`src/rtl/dzcpu_uop_sequencer_pkg.sv`:
```
// Shared micro-op definitions for the dzcpu sequencer: flow-control codes,
// the CB-jump body opcode and the sequencer state encodings.
package dzcpu_uop_sequencer_pkg;

    localparam int FLOW_W = 4;

    localparam logic [FLOW_W-1:0] FLOW_OP           = 4'd0;
    localparam logic [FLOW_W-1:0] FLOW_INC          = 4'd1;
    localparam logic [FLOW_W-1:0] FLOW_EOF          = 4'd2;
    localparam logic [FLOW_W-1:0] FLOW_INC_EOF      = 4'd3;
    localparam logic [FLOW_W-1:0] FLOW_EOF_FU       = 4'd4;
    localparam logic [FLOW_W-1:0] FLOW_INC_EOF_FU   = 4'd5;
    localparam logic [FLOW_W-1:0] FLOW_INC_EOF_Z    = 4'd6;
    localparam logic [FLOW_W-1:0] FLOW_INC_EOF_NZ   = 4'd7;
    localparam logic [FLOW_W-1:0] FLOW_UPDATE_FLAGS = 4'd8;
    localparam logic [FLOW_W-1:0] FLOW_NOP          = 4'd9;

    // Op subfield occupies the top five bits of the 9-bit uop body.
    localparam int            OP_LSB  = 4;
    localparam int            OP_W    = 5;
    localparam logic [OP_W-1:0] UOP_JCB = 5'h1F;

    typedef enum logic [1:0] {
        S_WAIT_OP = 2'd0,
        S_EXEC    = 2'd1,
        S_WAIT_CB = 2'd2
    } seq_state_e;

endpackage

```
`src/rtl/dzcpu_uop_flow_decode.sv`:
```
// Combinational decode of a uop flow-control field into sequencing strobes.
module dzcpu_uop_flow_decode
    import dzcpu_uop_sequencer_pkg::*;
(
    input  logic [FLOW_W-1:0] iFlow,
    input  logic              iZeroFlag,
    output logic              oAdvance,
    output logic              oEof,
    output logic              oIncPc,
    output logic              oFlagsUpdate
);

    always_comb begin
        oAdvance     = 1'b0;
        oEof         = 1'b0;
        oIncPc       = 1'b0;
        oFlagsUpdate = 1'b0;
        case (iFlow)
            FLOW_OP, FLOW_NOP: oAdvance = 1'b1;
            FLOW_INC: begin
                oIncPc   = 1'b1;
                oAdvance = 1'b1;
            end
            FLOW_UPDATE_FLAGS: begin
                oFlagsUpdate = 1'b1;
                oAdvance     = 1'b1;
            end
            FLOW_EOF: oEof = 1'b1;
            FLOW_INC_EOF: begin
                oIncPc = 1'b1;
                oEof   = 1'b1;
            end
            FLOW_EOF_FU: begin
                oEof         = 1'b1;
                oFlagsUpdate = 1'b1;
            end
            FLOW_INC_EOF_FU: begin
                oIncPc       = 1'b1;
                oEof         = 1'b1;
                oFlagsUpdate = 1'b1;
            end
            FLOW_INC_EOF_Z: begin
                oIncPc   = 1'b1;
                oEof     = iZeroFlag;
                oAdvance = !iZeroFlag;
            end
            FLOW_INC_EOF_NZ: begin
                oIncPc   = 1'b1;
                oEof     = !iZeroFlag;
                oAdvance = iZeroFlag;
            end
            // Reserved codes end the flow so a corrupt ROM word cannot run away.
            default: oEof = 1'b1;
        endcase
    end

endmodule

```
`src/rtl/dzcpu_uop_sequencer.sv`:
```
// Microcode sequencer: owns the uPC, fetches uops from the ROM, resolves flow
// control (EOF, conditional EOF on Z, CB redirect, interrupt entry).
// Handshake: a uop body is consumed by the datapath in every cycle where
// oUopValid=1; iStall=1 holds the uop and suppresses every strobe.
module dzcpu_uop_sequencer
    import dzcpu_uop_sequencer_pkg::*;
#(
    parameter int         UOP_W        = 13,
    parameter int         FLOW_W       = 4,
    parameter logic [7:0] INT_FLOW_IDX = 8'd172,
    parameter logic [7:0] CB_PREFIX    = 8'hCB
) (
    input  logic                    iClock,
    input  logic                    iReset,
    input  logic [7:0]              iMop,
    input  logic                    iMopValid,
    input  logic [7:0]              iLutIdx,
    input  logic [7:0]              iCbLutIdx,
    output logic [7:0]              oUopAddr,
    input  logic [UOP_W-1:0]        iUop,
    input  logic                    iStall,
    input  logic                    iZeroFlag,
    input  logic                    iIntReq,
    output logic                    oUopValid,
    output logic [UOP_W-FLOW_W-1:0] oUopBody,
    output logic                    oIncPc,
    output logic                    oFlagsUpdate,
    output logic                    oEof,
    output logic                    oIntAck,
    output logic                    oIllegal,
    output logic                    oBusy,
    output logic [1:0]              oDbgState
);

    seq_state_e state_q, state_d;
    logic [7:0] upc_q, upc_d;

    logic dec_advance, dec_eof, dec_inc_pc, dec_flags_update;
    logic is_jcb;
    logic uop_valid, inc_pc, flags_update, eof, int_ack, illegal;

    // CB redirection is driven by the JCB uop, so the raw opcode is not decoded here.
    logic unused_mop;
    assign unused_mop = (iMop == CB_PREFIX);

    assign oUopBody = iUop[UOP_W-FLOW_W-1:0];
    assign is_jcb   = (oUopBody[OP_LSB +: OP_W] == UOP_JCB);

    dzcpu_uop_flow_decode u_flow_decode (
        .iFlow        (iUop[UOP_W-1 -: FLOW_W]),
        .iZeroFlag    (iZeroFlag),
        .oAdvance     (dec_advance),
        .oEof         (dec_eof),
        .oIncPc       (dec_inc_pc),
        .oFlagsUpdate (dec_flags_update)
    );

    always_comb begin
        state_d      = state_q;
        upc_d        = upc_q;
        uop_valid    = 1'b0;
        inc_pc       = 1'b0;
        flags_update = 1'b0;
        eof          = 1'b0;
        int_ack      = 1'b0;
        illegal      = 1'b0;
        case (state_q)
            S_WAIT_OP: begin
                if (iIntReq) begin
                    upc_d   = INT_FLOW_IDX;
                    int_ack = 1'b1;
                    state_d = S_EXEC;
                end else if (iMopValid) begin
                    upc_d   = iLutIdx;
                    state_d = S_EXEC;
                end
            end
            S_EXEC: begin
                if (!iStall) begin
                    uop_valid    = 1'b1;
                    inc_pc       = dec_inc_pc;
                    flags_update = dec_flags_update;
                    // JCB parks the uPC and waits for the CB opcode byte.
                    if (is_jcb) begin
                        state_d = S_WAIT_CB;
                    end else if (dec_eof) begin
                        eof     = 1'b1;
                        state_d = S_WAIT_OP;
                    end else if (dec_advance) begin
                        upc_d = upc_q + 8'd1;
                    end
                end
            end
            S_WAIT_CB: begin
                if (iMopValid) begin
                    if (iCbLutIdx != 8'd0) begin
                        upc_d   = iCbLutIdx;
                        state_d = S_EXEC;
                    end else begin
                        illegal = 1'b1;
                        state_d = S_WAIT_OP;
                    end
                end
            end
            default: state_d = S_WAIT_OP;
        endcase
    end

    always_ff @(posedge iClock) begin
        if (iReset) begin
            state_q <= S_WAIT_OP;
            upc_q   <= 8'd0;
        end else begin
            state_q <= state_d;
            upc_q   <= upc_d;
        end
    end

    // Reset gates every strobe so an abandoned flow emits nothing in the reset cycle.
    assign oUopAddr     = upc_q;
    assign oUopValid    = uop_valid & ~iReset;
    assign oIncPc       = inc_pc & ~iReset;
    assign oFlagsUpdate = flags_update & ~iReset;
    assign oEof         = eof & ~iReset;
    assign oIntAck      = int_ack & ~iReset;
    assign oIllegal     = illegal & ~iReset;
    assign oBusy        = (state_q == S_EXEC) & ~iReset;
    assign oDbgState    = state_q;

endmodule

```
`config.mk`:
```
export PLATFORM = ihp-sg13g2
export DESIGN_NAME = dzcpu_uop_sequencer
export DESIGN_NICKNAME = d
export VERILOG_FILES = /design/src/rtl/dzcpu_uop_sequencer_pkg.sv /design/src/rtl/dzcpu_uop_flow_decode.sv /design/src/rtl/dzcpu_uop_sequencer.sv
export SDC_FILE = /design/constraint.sdc
export NUM_CORES = 1
export LEC_CHECK = 0
export BUFFER_PORTS_ARGS = -buffer_cell sg13g2_buf_4
export CORE_AREA = 20 20 110 113
export CTS_BUF_LIST = sg13g2_buf_16
export CTS_CLUSTER_DIAMETER = 100
export DETAILED_ROUTE_END_ITERATION = 8
export DIE_AREA = 0 0 130 133
export GPL_TIMING_DRIVEN = 0
export HOLD_SLACK_MARGIN = 0.06
export SYNTH_ARGS = -nofsm -noshare
export SYNTH_HDL_FRONTEND = slang
export SYNTH_HIERARCHICAL = 1
export SYNTH_SLANG_ARGS = --single-unit
```
`constraint.sdc`:
```
create_clock -name iClock -period 1.45 [get_ports iClock]
set_clock_uncertainty 0.05 [all_clocks]
set_input_delay 0.29 -clock iClock [delete_from_list [all_inputs] [get_ports iClock]]
set_output_delay 0.29 -clock iClock [all_outputs]
set_load 0.02 [all_outputs]
```
[After elaboration in Yosys (flattened, before gate mapping)]
Cells that the tools add are included.
Storage, ports and cells
  input bits: 43
  word-level logic and storage cells: 76
  output and inout bits: 26
  register bits: 10
Operators by class
  reductions and logical operators: 10
  equality and inequality tests: 19
  add/sub/neg operators: 1
  mux-type cells: 36
  bitwise logic cells: 8
Operators by type and width (number)
  2-to-1 mux 8 bit: 8
  one-hot mux 8 bit (3 select lines): 1
  2-to-1 mux 1 bit: 18
  == test 4 x 3 -> 1 bit, second input constant: 4
  2-to-1 mux 2 bit: 6
  != test 2 bit, second input constant: 6
  adder 8 x 1 -> 8 bit, second input constant: 1
  == test 4 bit, second input constant: 2
  AND reduction 8 bit: 1
  nonzero test 8 bit: 1
  bitwise AND 1 bit: 7
  != test 3 bit, second input constant: 2
  one-hot mux 1 bit (3 select lines): 2
  one-hot mux 2 bit (3 select lines): 1
  == test 5 bit, second input constant: 1
  OR reduction 5 bit: 1
  == test 4 x 1 -> 1 bit, second input constant: 1
  == test 4 x 2 -> 1 bit, second input constant: 1
  logical NOT 4 bit: 1
  AND reduction 4 bit: 1
  OR reduction 4 bit: 1
  nonzero test 3 bit: 1
  OR reduction 3 bit: 1
  == test 2 x 1 -> 1 bit, second input constant: 1
  4 further kinds: 4

[Longest topological paths before layout]
Gate-level depths: netlist of the first run.
  depth after elaboration: 8
  depth in mapped cells: 9
  gate-level depth less buffers: 8

[Modules after synthesis]
The synthesis of the first run kept the hierarchy.
By module, submodules not included
  dzcpu_uop_sequencer: cells each 150, area an instance 1850.6 µm², seq. area each 489.9 µm², times used 1
  dzcpu_uop_flow_decode: cells each 11, area an instance 107.0 µm², seq. area each 0.0 µm², times used 1

[Least setup slack after synthesis of the first run]
Ideal clock, no wire load.
  kind: register -> output
  start point: register state_q[1] (netlist: oDbgState[1])
  end point: output oEof
  data required time: 1.110 ns
  path buffers: 2
  arrival: 1.166 ns
  stages on the path, launching flop included: 7
  path slack: -0.056 ns
  cell sequence: dfrbpq_1 buf_4 inv_1 buf_8 nand2_1 nor3_1 and3_1
Between the ends
  cells in the longest elaborated chain, start to end: 3
Ends and longest elaborated chain
  start, declared: RTL line dzcpu_uop_sequencer.sv:35  | seq_state_e state_q, state_d;
  start signal, assigned: RTL line dzcpu_uop_sequencer.sv:114  | state_q <= state_d;
  == test 2 x 1 -> 1 bit: RTL line dzcpu_uop_sequencer.sv:67  | case (state_q)
  2-to-1 mux 1 bit: RTL line dzcpu_uop_sequencer.sv:67
  bitwise AND 1 bit: RTL line dzcpu_uop_sequencer.sv:124  | assign oEof = eof & ~iReset;
  end, declared: RTL line dzcpu_uop_sequencer.sv:28  | output logic oEof,
Every way passes these cells.

[Worst setup path after layout of the first run]
  start point: input iZeroFlag
  end point: register upc_q[5] (netlist: oUopAddr[5])
Between the ends
  cells in the longest elaborated chain, start to end: 4
  elaborated cells between the ends (all ways): 6
  classes of those cells: eq/ne: 2; mux: 2; reduce/logical: 2
Ends and longest elaborated chain
  start, declared: RTL line dzcpu_uop_sequencer.sv:22  | input logic iZeroFlag,
  logical NOT 1 bit: RTL line dzcpu_uop_flow_decode.sv:49  | oEof = !iZeroFlag;
  one-hot mux 1 bit (3 select lines) *: RTL line dzcpu_uop_flow_decode.sv:18  | case (iFlow)
  via dec_eof: RTL line dzcpu_uop_sequencer.sv:38  | logic dec_advance, dec_eof, dec_inc_pc, dec_flags_update;
  != test 2 bit (no source line) *
  AND reduction 8 bit (no source line) *
  end signal, assigned: RTL line dzcpu_uop_sequencer.sv:115  | upc_q <= upc_d;
  end, declared: RTL line dzcpu_uop_sequencer.sv:36  | logic [7:0] upc_q, upc_d;
Mark *: on every way through the listed nets, which the timed path passes. The rest lies on a longest branch.
A chain may end at the register's enable or synchronous reset.

==> results of run 1 <==
## stage by stage
step / instance area (µm²) / util [%]
after floorplan: 2030 / -
after global placement: 2840 / 36.4
after detailed placement: 2900 / 37.2
after CTS: 3290 / 42.2
after global routing: 3370 / 43.2
final: 3370 / 43.2
## Yosys cell counts, drive strengths merged
| master | n | area [µm²] |
|---|---|---|
| a21oi | 18 | 163 |
| buf | 18 | 161 |
| o21ai | 15 | 136 |
| dfrbpq | 10 | 490 |
| nor2 | 9 | 65.3 |
| or2 | 9 | 81.6 |
| inv | 8 | 43.5 |
| mux2 | 8 | 145 |
| and2 | 7 | 63.5 |
| nand2 | 7 | 50.8 |
| nand2b | 7 | 63.5 |
| nand3 | 7 | 63.5 |
| nor2b | 7 | 63.5 |
| nand4 | 6 | 65.3 |
| nor3 | 6 | 54.4 |
| a21o | 4 | 50.8 |
| a22oi | 3 | 32.5 |
| and4 | 2 | 29.0 |
| nor4 | 2 | 32.7 |
| or3 | 2 | 25.4 |
| xnor2 | 2 | 29.0 |
| a221oi | 1 | 14.5 |
| and3 | 1 | 12.7 |
| nand3b | 1 | 12.7 |
| tiehi | 1 | 7.26 |
## worst register-to-register path, stage by stage (launching register included)
cell      delay [ns]
dfrbpq_2        0.19
buf_1           0.08
nor2b_1         0.14
nand4_1         0.20
buf_1           0.15
nand4_1         0.08
buf_4           0.11
buf_8           0.08
buf_1           0.08
nand2_2         0.05
a21oi_1         0.07
## power by group
part           internal, mW  total (mW)  switching, mW
clock                 0.301       0.407          0.106
sequential            0.407       0.429         0.0226
combinational         0.175       0.316          0.141
total                 0.883        1.15          0.270
## kinds of logic after synthesis
logic type | count (synthesis) | synth area share (%)
AO/OA/AOI/OAI | 41 | 20.3
XOR/XNOR | 2 | 1.48
buffers and inverters | 26 | 10.5
flip-flops | 10 | 25.0
multiplexers | 8 | 7.41
other | 1 | 0.371
AND/OR/NAND/NOR | 73 | 34.9
## layout make-up
| cell class | count | area, µm² | share of cell area [%] |
|---|---|---|---|
| clock buffer | 3 | 136 | 4.04 |
| inverter | 8 | 56.2 | 1.67 |
| buffer | 17 | 163 | 4.85 |
| sequential | 10 | 494 | 14.7 |
| timing repair buffer | 81 | 1160 | 34.4 |
| multi-input combinational | 124 | 1290 | 38.2 |
| tie | 10 | 72.6 | 2.16 |
## what timing repair did
item,in CTS,in global routing
endpoints found under the hold margin,0,0
setup buffers,18,2
setup endpoints to repair,14,14
pin swaps,14,7
hold buffers,0,0
resized for setup,20,10
## flip-flops by register name (all words and copies together) (netlist names)
signal	cells
oUopAddr	8
oDbgState	2
## layer usage
layer	wire (µm)	track usage [%]	up-vias
Metal3	3070	8.24	43
Metal5	0	0	-
Metal4	222	0.194	0
Metal1	-	-	738
Metal2	3270	12.9	636
## path summary, 6_finish.rpt
path	slack, ns	endpoint	depth (start not counted)	start
worst max-delay path	-0.04	oUopAddr[5]	11	iZeroFlag
worst min-delay path	0.28	oDbgState[0]	2	iReset
worst max register to register	0.03	oUopAddr[1]	10	oDbgState[1]
worst min register to register	0.28	oUopAddr[7]	2	oUopAddr[7]
==> results.tsv, run 1 <==
stage	metric	value	unit
run_status	status	finished with violations	
run_status	violations	setup timing	
routing	drc_errors	0	
critical_path	arrival	1.44	ns
global_routing	grt_pass1_vias	1380	
placed_design	dp_slack	-0.447	ns
sta	finalSetupViolations	7	
floorplanning	dieArea	17300	µm²
routing	ant_nets	0	
cts	clk_latency	0.12	ns
power_and_ir_drop	power.density	342	nW/µm²
sta	tns	-0.223	ns
routing	first_pass_iters	4	
critical_path	cp_top_family	simple AND/OR/NAND/NOR gates	
critical_path	endpoint_kind	flop	
cts	clk_path_buf_depth	2	
sta	drv_fanout	0	
layout	layout_commonest_cell	buf_4	
placed_design	dp_hpwl	5300	µm
power_and_ir_drop	vdd_drop_max	2.63	mV
layout	layout.nets	298	
routing	routed_via_density	5.60	
floorplanning	initial_core_util	25.1	%
global_routing	grt_use_total	5.16	%
floorplanning	io_pins	69	
cts	cts_tree	done	
cts	clkSlewWorstSetupHoldPaths	0.02	ns
synth	synth_warnings	4	
layout	fillerInstances	482	
global_routing	antenna_found_initial	0	
sta	tightestPinTransition	0.200	ns
power_and_ir_drop	power	1.15	mW
job	max-cap-violations	0	
critical_path	slowest_stage	nand4_1	
critical_path	critPathRequiredTime	1.40	ns
critical_path	worst-path-buf-inv	3	
sta	rsz0062_at_grt	yes	
synth	syn-mean-instance-area	12.2	µm²
routing	wirelength	6560	µm
critical_path	startpoint_type	input pin	
synth	synth_seq_cells	10	
floorplanning	die_w	130	µm
sta	worst_slack	-0.0447	ns
synth	syn_area	1960	µm²
floorplanning	num_rows	23	
sta	final_max_slew_viol_count	0	
sta	period_needed	1.49	ns
layout	n_antenna_cell	0	
cts	cts_root_buf	buf_16	
sta	fin_crit_sh	103	%
sta	hold_ws	0.275	ns
cts	clock_sinks	10	
power_and_ir_drop	leakage	309	nW
routing	vias	1417	
routing	wl_per_cell	25.9	µm
placed_design	portBuffers	56	
layout	area_delta_synth_final	72.0	%
min_path	hp-class	in -> reg	
global_routing	grt_first_pass_wirelength	9750	µm
global_routing	grt_overflow_total	0	
synth	synth.distinct_cells	28	
floorplanning	core_region_area	7800	µm²
floorplanning	fp.dieH	133	µm
sta	hold_violations	0	
synth	syn_inst	161	
placed_design	place_congestion	0.572	
critical_path	crit_path_max_fanout	8	
critical_path	cpPeakStageDelay	0.18	ns
placed_design	placed_cells	234	
critical_path	worstSetupPathType	in -> reg	
floorplanning	tapCellCount	0	
layout	layout_common_cells	55 x buf_4, 34 x buf_1, 17 x a21oi_1	
sta	relSlewSlack	92.0	%
synth	ys_seq_area_share	25.0	%
global_routing	grt_max_degree	9	
critical_path	cp_cell_sequence	buf_16 -> xnor2_1 -> nand4_1 -> and2_1 -> nand2b_1 -> o21ai_1 -> nand4_1 -> buf_4 -> buf_8 -> a21o_1 -> a21oi_2	
sta	fmax	0.669	GHz
routing	drtIter0Drc	69	
critical_path	cp_common_cell	nand4_1	
layout	drive_gt1_share	30.0	%
layout	finalNonFillerCells	253	
cts	numCtsBuffers	3	
cts	htreeDepth	1	
(Power assumes the default switching activity.)
==> run 2, diff against run 1 <==
Settings changed: CORE_AREA 20 20 110 113 to 20 20 90 93, DIE_AREA 0 0 130 133 to 0 0 110 113, PLACE_DENSITY from default to 0.75.
==> run 2 against run 1 <==
  * The flow still finishes with violations (setup timing)
  * Largest cell class is now multi-input combinational cells
  * Design area shrank 1.8%
  * Routed wire length shrank 1.5%
  * Die area shrank 28%
  * Register-to-register slack gained 0.03 ns
  * Power shrank 1.0%
==> results.tsv, run 2 (synthesis results as in run 1) <==
stage	metric	value	unit
sta	rsz0062_at_grt	yes	
floorplanning	core_region_area	4740	µm²
global_routing	grt_max_degree	9	
placed_design	dp_hpwl	5220	µm
power_and_ir_drop	clkPwrFrac	34.3	%
routing	wl_metal4	336	µm
critical_path	arrival	1.44	ns
routing	first_pass_iters	4	
cts	cts_hold_buf	0	
placed_design	placed_area	2900	µm²
layout	layout_commonest_cell	buf_4	
critical_path	critPathRequiredTime	1.39	ns
power_and_ir_drop	combPwrFrac	28.1	%
global_routing	grt_use_total	7.09	%
routing	route.metal3.wl	2570	µm
global_routing	grt_first_pass_wirelength	9630	µm
sta	hold_violations	0	
cts	numCtsBuffers	3	
sta	tightestPinTransition	0.194	ns
routing	vias	1458	
layout	fillerInstances	250	
placed_design	portBuffers	56	
run_status	status	finished with violations	
sta	hold_ws	0.275	ns
power_and_ir_drop	power.switching	255	µW
routing	drtIter0Drc	157	
critical_path	startpoint_type	input pin	
layout	stdcell_area	3310	µm²
routing	ant_nets	0	
routing	routed_via_density	5.83	
routing	wl_per_cell	25.8	µm
sta	worst_slack	-0.0506	ns
power_and_ir_drop	swShare	22.4	%
power_and_ir_drop	leakage	118	nW
global_routing	grt_overflow_total	0	
sta	finalSetupViolations	7	
layout	layout_common_cells	57 x buf_4, 28 x buf_1, 15 x o21ai_1, 15 x a21oi_1, 10 x tiehi	
floorplanning	fp.dieH	113	µm
cts	clkSlewWorstSetupHoldPaths	0.02	ns
routing	wl_metal2	3550	µm
floorplanning	dieArea	12400	µm²
power_and_ir_drop	power.density	345	nW/µm²
layout	largest_reg_flops	8	
sta	final_max_slew_viol_count	0	
global_routing	antenna_found_initial	0	
sta	fin_crit_sh	103	%
floorplanning	io_pins	69	
sta	drv_fanout	0	
power_and_ir_drop	p_int	885	µW
floorplanning	num_rows	18	
layout	layout.nets	295	
layout	n_antenna_cell	0	
sta	fmax	0.666	GHz
cts	htreeDepth	1	
cts	cts_root_buf	buf_16	
global_routing	grt_pass1_vias	1386	
cts	clk_path_buf_depth	2	
power_and_ir_drop	seq_power_share	37.6	%
cts	clk_latency	0.12	ns
floorplanning	initial_core_util	41.3	%
floorplanning	tapCellCount	0	
cts	clock_sinks	10	
sta	relSlewSlack	92.3	%
layout	drive_gt1_share	31.6	%
critical_path	worstSetupPathType	in -> reg	
floorplanning	die_w	110	µm
power_and_ir_drop	vdd_drop_max	5.68	mV
critical_path	crit_path_max_fanout	8	
sta	period_needed	1.50	ns
layout	area_delta_synth_final	69.0	%
placed_design	place_congestion	0.565	
min_path	hp-class	reg -> reg	
cts	cts_tree	done	
job	max-cap-violations	0	
routing	wirelength	6460	µm
routing	drc_errors	0	
critical_path	endpoint_kind	flop	
run_status	violations	setup timing	
==> run 2: cell count changes in the layout (fill, tap and decap cells not counted), sizes merged <==
cell and delta:
buf -3
==> run 2: stage by stage <==
step	setup TNS, ns	std cells	setup slack (ns)	util, %	power (mW)
global route	-0.815	250	-0.122	69.8	1.18
detailed placement	-4.04	234	-0.442	61.3	0.706
CTS	0	248	0.000381	67.9	1.12
finish	-0.259	250	-0.0506	69.8	1.14
global placement	-1.74	226	-0.259	60.0	0.694
floorplan	0	170	0.0177	-	0.563
==> run 2: path summary, 6_finish.rpt <==
| kind | from | to | slack (ns) | depth (start not counted) |
|---|---|---|---|---|
| max | iUop[9] | oUopAddr[7] | -0.05 | 11 |
| min | oUopAddr[7] | oUopAddr[7] | 0.27 | 2 |
| max reg2reg | oDbgState[1] | oUopAddr[1] | 0.06 | 10 |
| min reg2reg | oUopAddr[7] | oUopAddr[7] | 0.27 | 2 |
==> run 2: worst max-delay path, stage by stage <==
cell and delay (ns):
buf_16 0.05, xnor2_1 0.08, nand4_1 0.13, and2_1 0.11, nand2b_1 0.09, o21ai_1 0.13
nand4_1 0.17, buf_4 0.13, buf_8 0.08, a21o_1 0.12, a21oi_2 0.06
==> run 2: layer usage <==
metal / share of wire (%) / vias to the layer above / global-route usage, %
Metal3: 40 / 66 / 10.0
Metal5: 0 / - / 0
Metal1: - / 731 / -
Metal2: 55 / 661 / 19.7
Metal4: 5.2 / 0 / 0.160
==> run 2: timing repair <==
| action | 4_1_cts | 5_1_grt |
|---|---|---|
| setup endpoints to repair | 14 | 13 |
| pin swaps | 10 | 15 |
| setup buffers | 14 | 3 |
| resized for setup | 20 | 9 |
==> run 2: power by group through the flow <==
stage	Combinational (mW)	Clock [mW]	Sequential, mW
global placement	0.265	0	0.429
floorplan	0.126	0	0.437
finish	0.321	0.391	0.429
CTS	0.300	0.396	0.427
global route	0.345	0.404	0.433
detailed placement	0.276	0	0.430
==> run 2: layout make-up <==
| cell class | count | area [µm²] | area share (%) |
|---|---|---|---|
| Buffer | 17 | 140 | 4.22 |
| Clock buffer | 3 | 136 | 4.11 |
| Inverter | 8 | 56.2 | 1.70 |
| Multi-Input combinational cell | 124 | 1280 | 38.8 |
| Sequential cell | 10 | 494 | 14.9 |
| Tie cell | 10 | 72.6 | 2.19 |
| Timing Repair Buffer | 78 | 1130 | 34.1 |
==> run 3, diff against run 2 <==
Settings changed: PLACE_DENSITY 0.75 to default, PLACE_DENSITY_LB_ADDON from default to 0.05, SKIP_CTS_REPAIR_TIMING from default to 1.
==> run 3 against run 2 <==
  * The flow still finishes with violations (setup timing)
  * First-iteration DRC count down 31%
  * Critical path depth up 1
  * Global-route usage down 0.53 points
  * Register-to-register slack better by 0.11 ns
  * Non-clock buffer count down 3
  * Sequential power about the same
  * Routed wire length down 6.6%
  * Via count down 4.0%
  * Combinational power down 1%
==> results.tsv, run 3 (synthesis results as in run 1) <==
stage	metric	value	unit
critical_path	critPathRequiredTime	1.39	ns
layout	fin_util	69.8	%
critical_path	arrival	1.44	ns
routing	first_pass_iters	4	
sta	drv_fanout	0	
sta	fmax	0.665	GHz
floorplanning	io_pins	69	
floorplanning	num_rows	18	
critical_path	crit_path_max_fanout	8	
routing	drtIter0Drc	109	
sta	rsz0062_at_grt	yes	
layout	layout_common_cells	55 x buf_4, 28 x buf_1, 18 x a21oi_1	
cts	clock_sinks	10	
global_routing	grt_overflow_total	0	
power_and_ir_drop	leakage	122	nW
run_status	status	finished with violations	
critical_path	cpPeakStageDelay	0.13	ns
sta	final_max_slew_viol_count	0	
layout	drive_gt1_share	29.6	%
critical_path	worstSetupPathType	in -> reg	
critical_path	cp_cell_sequence	buf_16 -> xnor2_1 -> nand4_1 -> and2_1 -> nand2b_1 -> o21ai_1 -> nand4_1 -> buf_4 -> buf_8 -> buf_16 -> nand3b_1 -> a21oi_1	
cts	numCtsBuffers	3	
floorplanning	initial_core_util	41.3	%
cts	clk_latency	0.12	ns
critical_path	startpoint_type	input pin	
routing	ant_nets	0	
routing	route.metal3.wl	2550	µm
layout	fillerInstances	234	
global_routing	grt_max_degree	9	
cts	cts_root_buf	buf_16	
placed_design	dp_slack	-0.403	ns
power_and_ir_drop	power.density	342	nW/µm²
cts	clkSlewWorstSetupHoldPaths	0.02	ns
placed_design	dp_hpwl	5010	µm
routing	wl_metal2	3250	µm
critical_path	endpoint_kind	flop	
layout	area_delta_synth_final	68.8	%
sta	finalSetupViolations	6	
layout	layout_commonest_cell	buf_4	
global_routing	grt_first_pass_wirelength	8980	µm
placed_design	portBuffers	56	
floorplanning	dieArea	12400	µm²
cts	htreeDepth	1	
job	max-cap-violations	0	
floorplanning	core_region_area	4740	µm²
cts	cts_tree	done	
global_routing	grt_use_total	6.56	%
sta	hold_violations	0	
floorplanning	die_w	110	µm
layout	layout.nets	292	
sta	worst_slack	-0.0547	ns
floorplanning	tapCellCount	0	
sta	tightestPinTransition	0.176	ns
global_routing	grt_pass1_vias	1332	
critical_path	slowest_stage	nand4_1	
sta	fin_crit_sh	104	%
global_routing	antenna_found_initial	0	
layout	n_antenna_cell	0	
sta	relSlewSlack	93.0	%
sta	hold_ws	0.270	ns
routing	wirelength	6030	µm
routing	wl_per_cell	24.4	µm
sta	period_needed	1.50	ns
floorplanning	fp.dieH	113	µm
min_path	hp-class	reg -> reg	
power_and_ir_drop	power	1.13	mW
cts	clk_path_buf_depth	2	
routing	drc_errors	0	
routing	wl_metal4	233	µm
routing	routed_via_density	5.67	
routing	vias	1400	
layout	largest_reg_flops	8	
run_status	violations	setup timing	
critical_path	r2r_slack	0.17	ns
power_and_ir_drop	vdd_drop_max	9.02	mV
placed_design	place_congestion	0.582	
[run 3: cell types whose count changed in the layout (fill, tap and decap cells not counted)]
cell and change:
buf_8 -1, buf_2 -2, buf_16 +2, buf_4 -2, a21oi_1 +3, inv_4 +1, inv_8 -1, a21oi_2 -3
[run 3: path summary, 6_finish.rpt]
check | to | depth (start not counted) | start
worst max-delay path | oUopAddr[2] | 12 | iZeroFlag
worst min-delay path | oUopAddr[7] | 2 | oUopAddr[7]
worst max register to register | oUopAddr[5] | 10 | oDbgState[1]
worst min register to register | oUopAddr[7] | 2 | oUopAddr[7]
[run 3: cell type report]
cell class / count / area, µm² / share of cell area [%]
flip-flops and latches: 10 / 494 / 14.9
multi-input cells: 124 / 1270 / 38.3
inverters: 8 / 49.0 / 1.48
repair buffers: 75 / 1130 / 34.2
clock buffers: 3 / 136 / 4.12
plain buffers: 17 / 156 / 4.72
tie cells: 10 / 72.6 / 2.20
[run 3: metal layers]
metal / GRT usage (%) / part of all wire, % / up-vias
Metal1: - / - / 729
Metal2: 17.9 / 54 / 623
Metal3: 9.54 / 42 / 48
Metal4: 0 / 3.9 / 0
Metal5: 0 / 0 / -
[run 3: power by group]
group	internal [mW]	switching [mW]
logic	0.179	0.138
clock network	0.300	0.0835
registers	0.407	0.0221
total	0.887	0.243
[run 3: critical path, delay by kind of cell]
family / cells / cell delay [ns]
AOI/OAI and AO/OA: 2 / 0.20
xor gates and xnor gates: 1 / 0.08
buffers and inverters: 4 / 0.31
and+or+nand+nor: 5 / 0.55
[run 3: metrics by stage]
step           area [µm²]  setup TNS (ns)  std cells
6_report             3300          -0.202        247
3_5_place_dp         2900           -3.57        234
3_3_place_gp         2840           -1.47        226
4_1_cts              3040           -3.32        237
5_1_grt              3300          -0.607        247
2_1_floorplan        2030               0        170
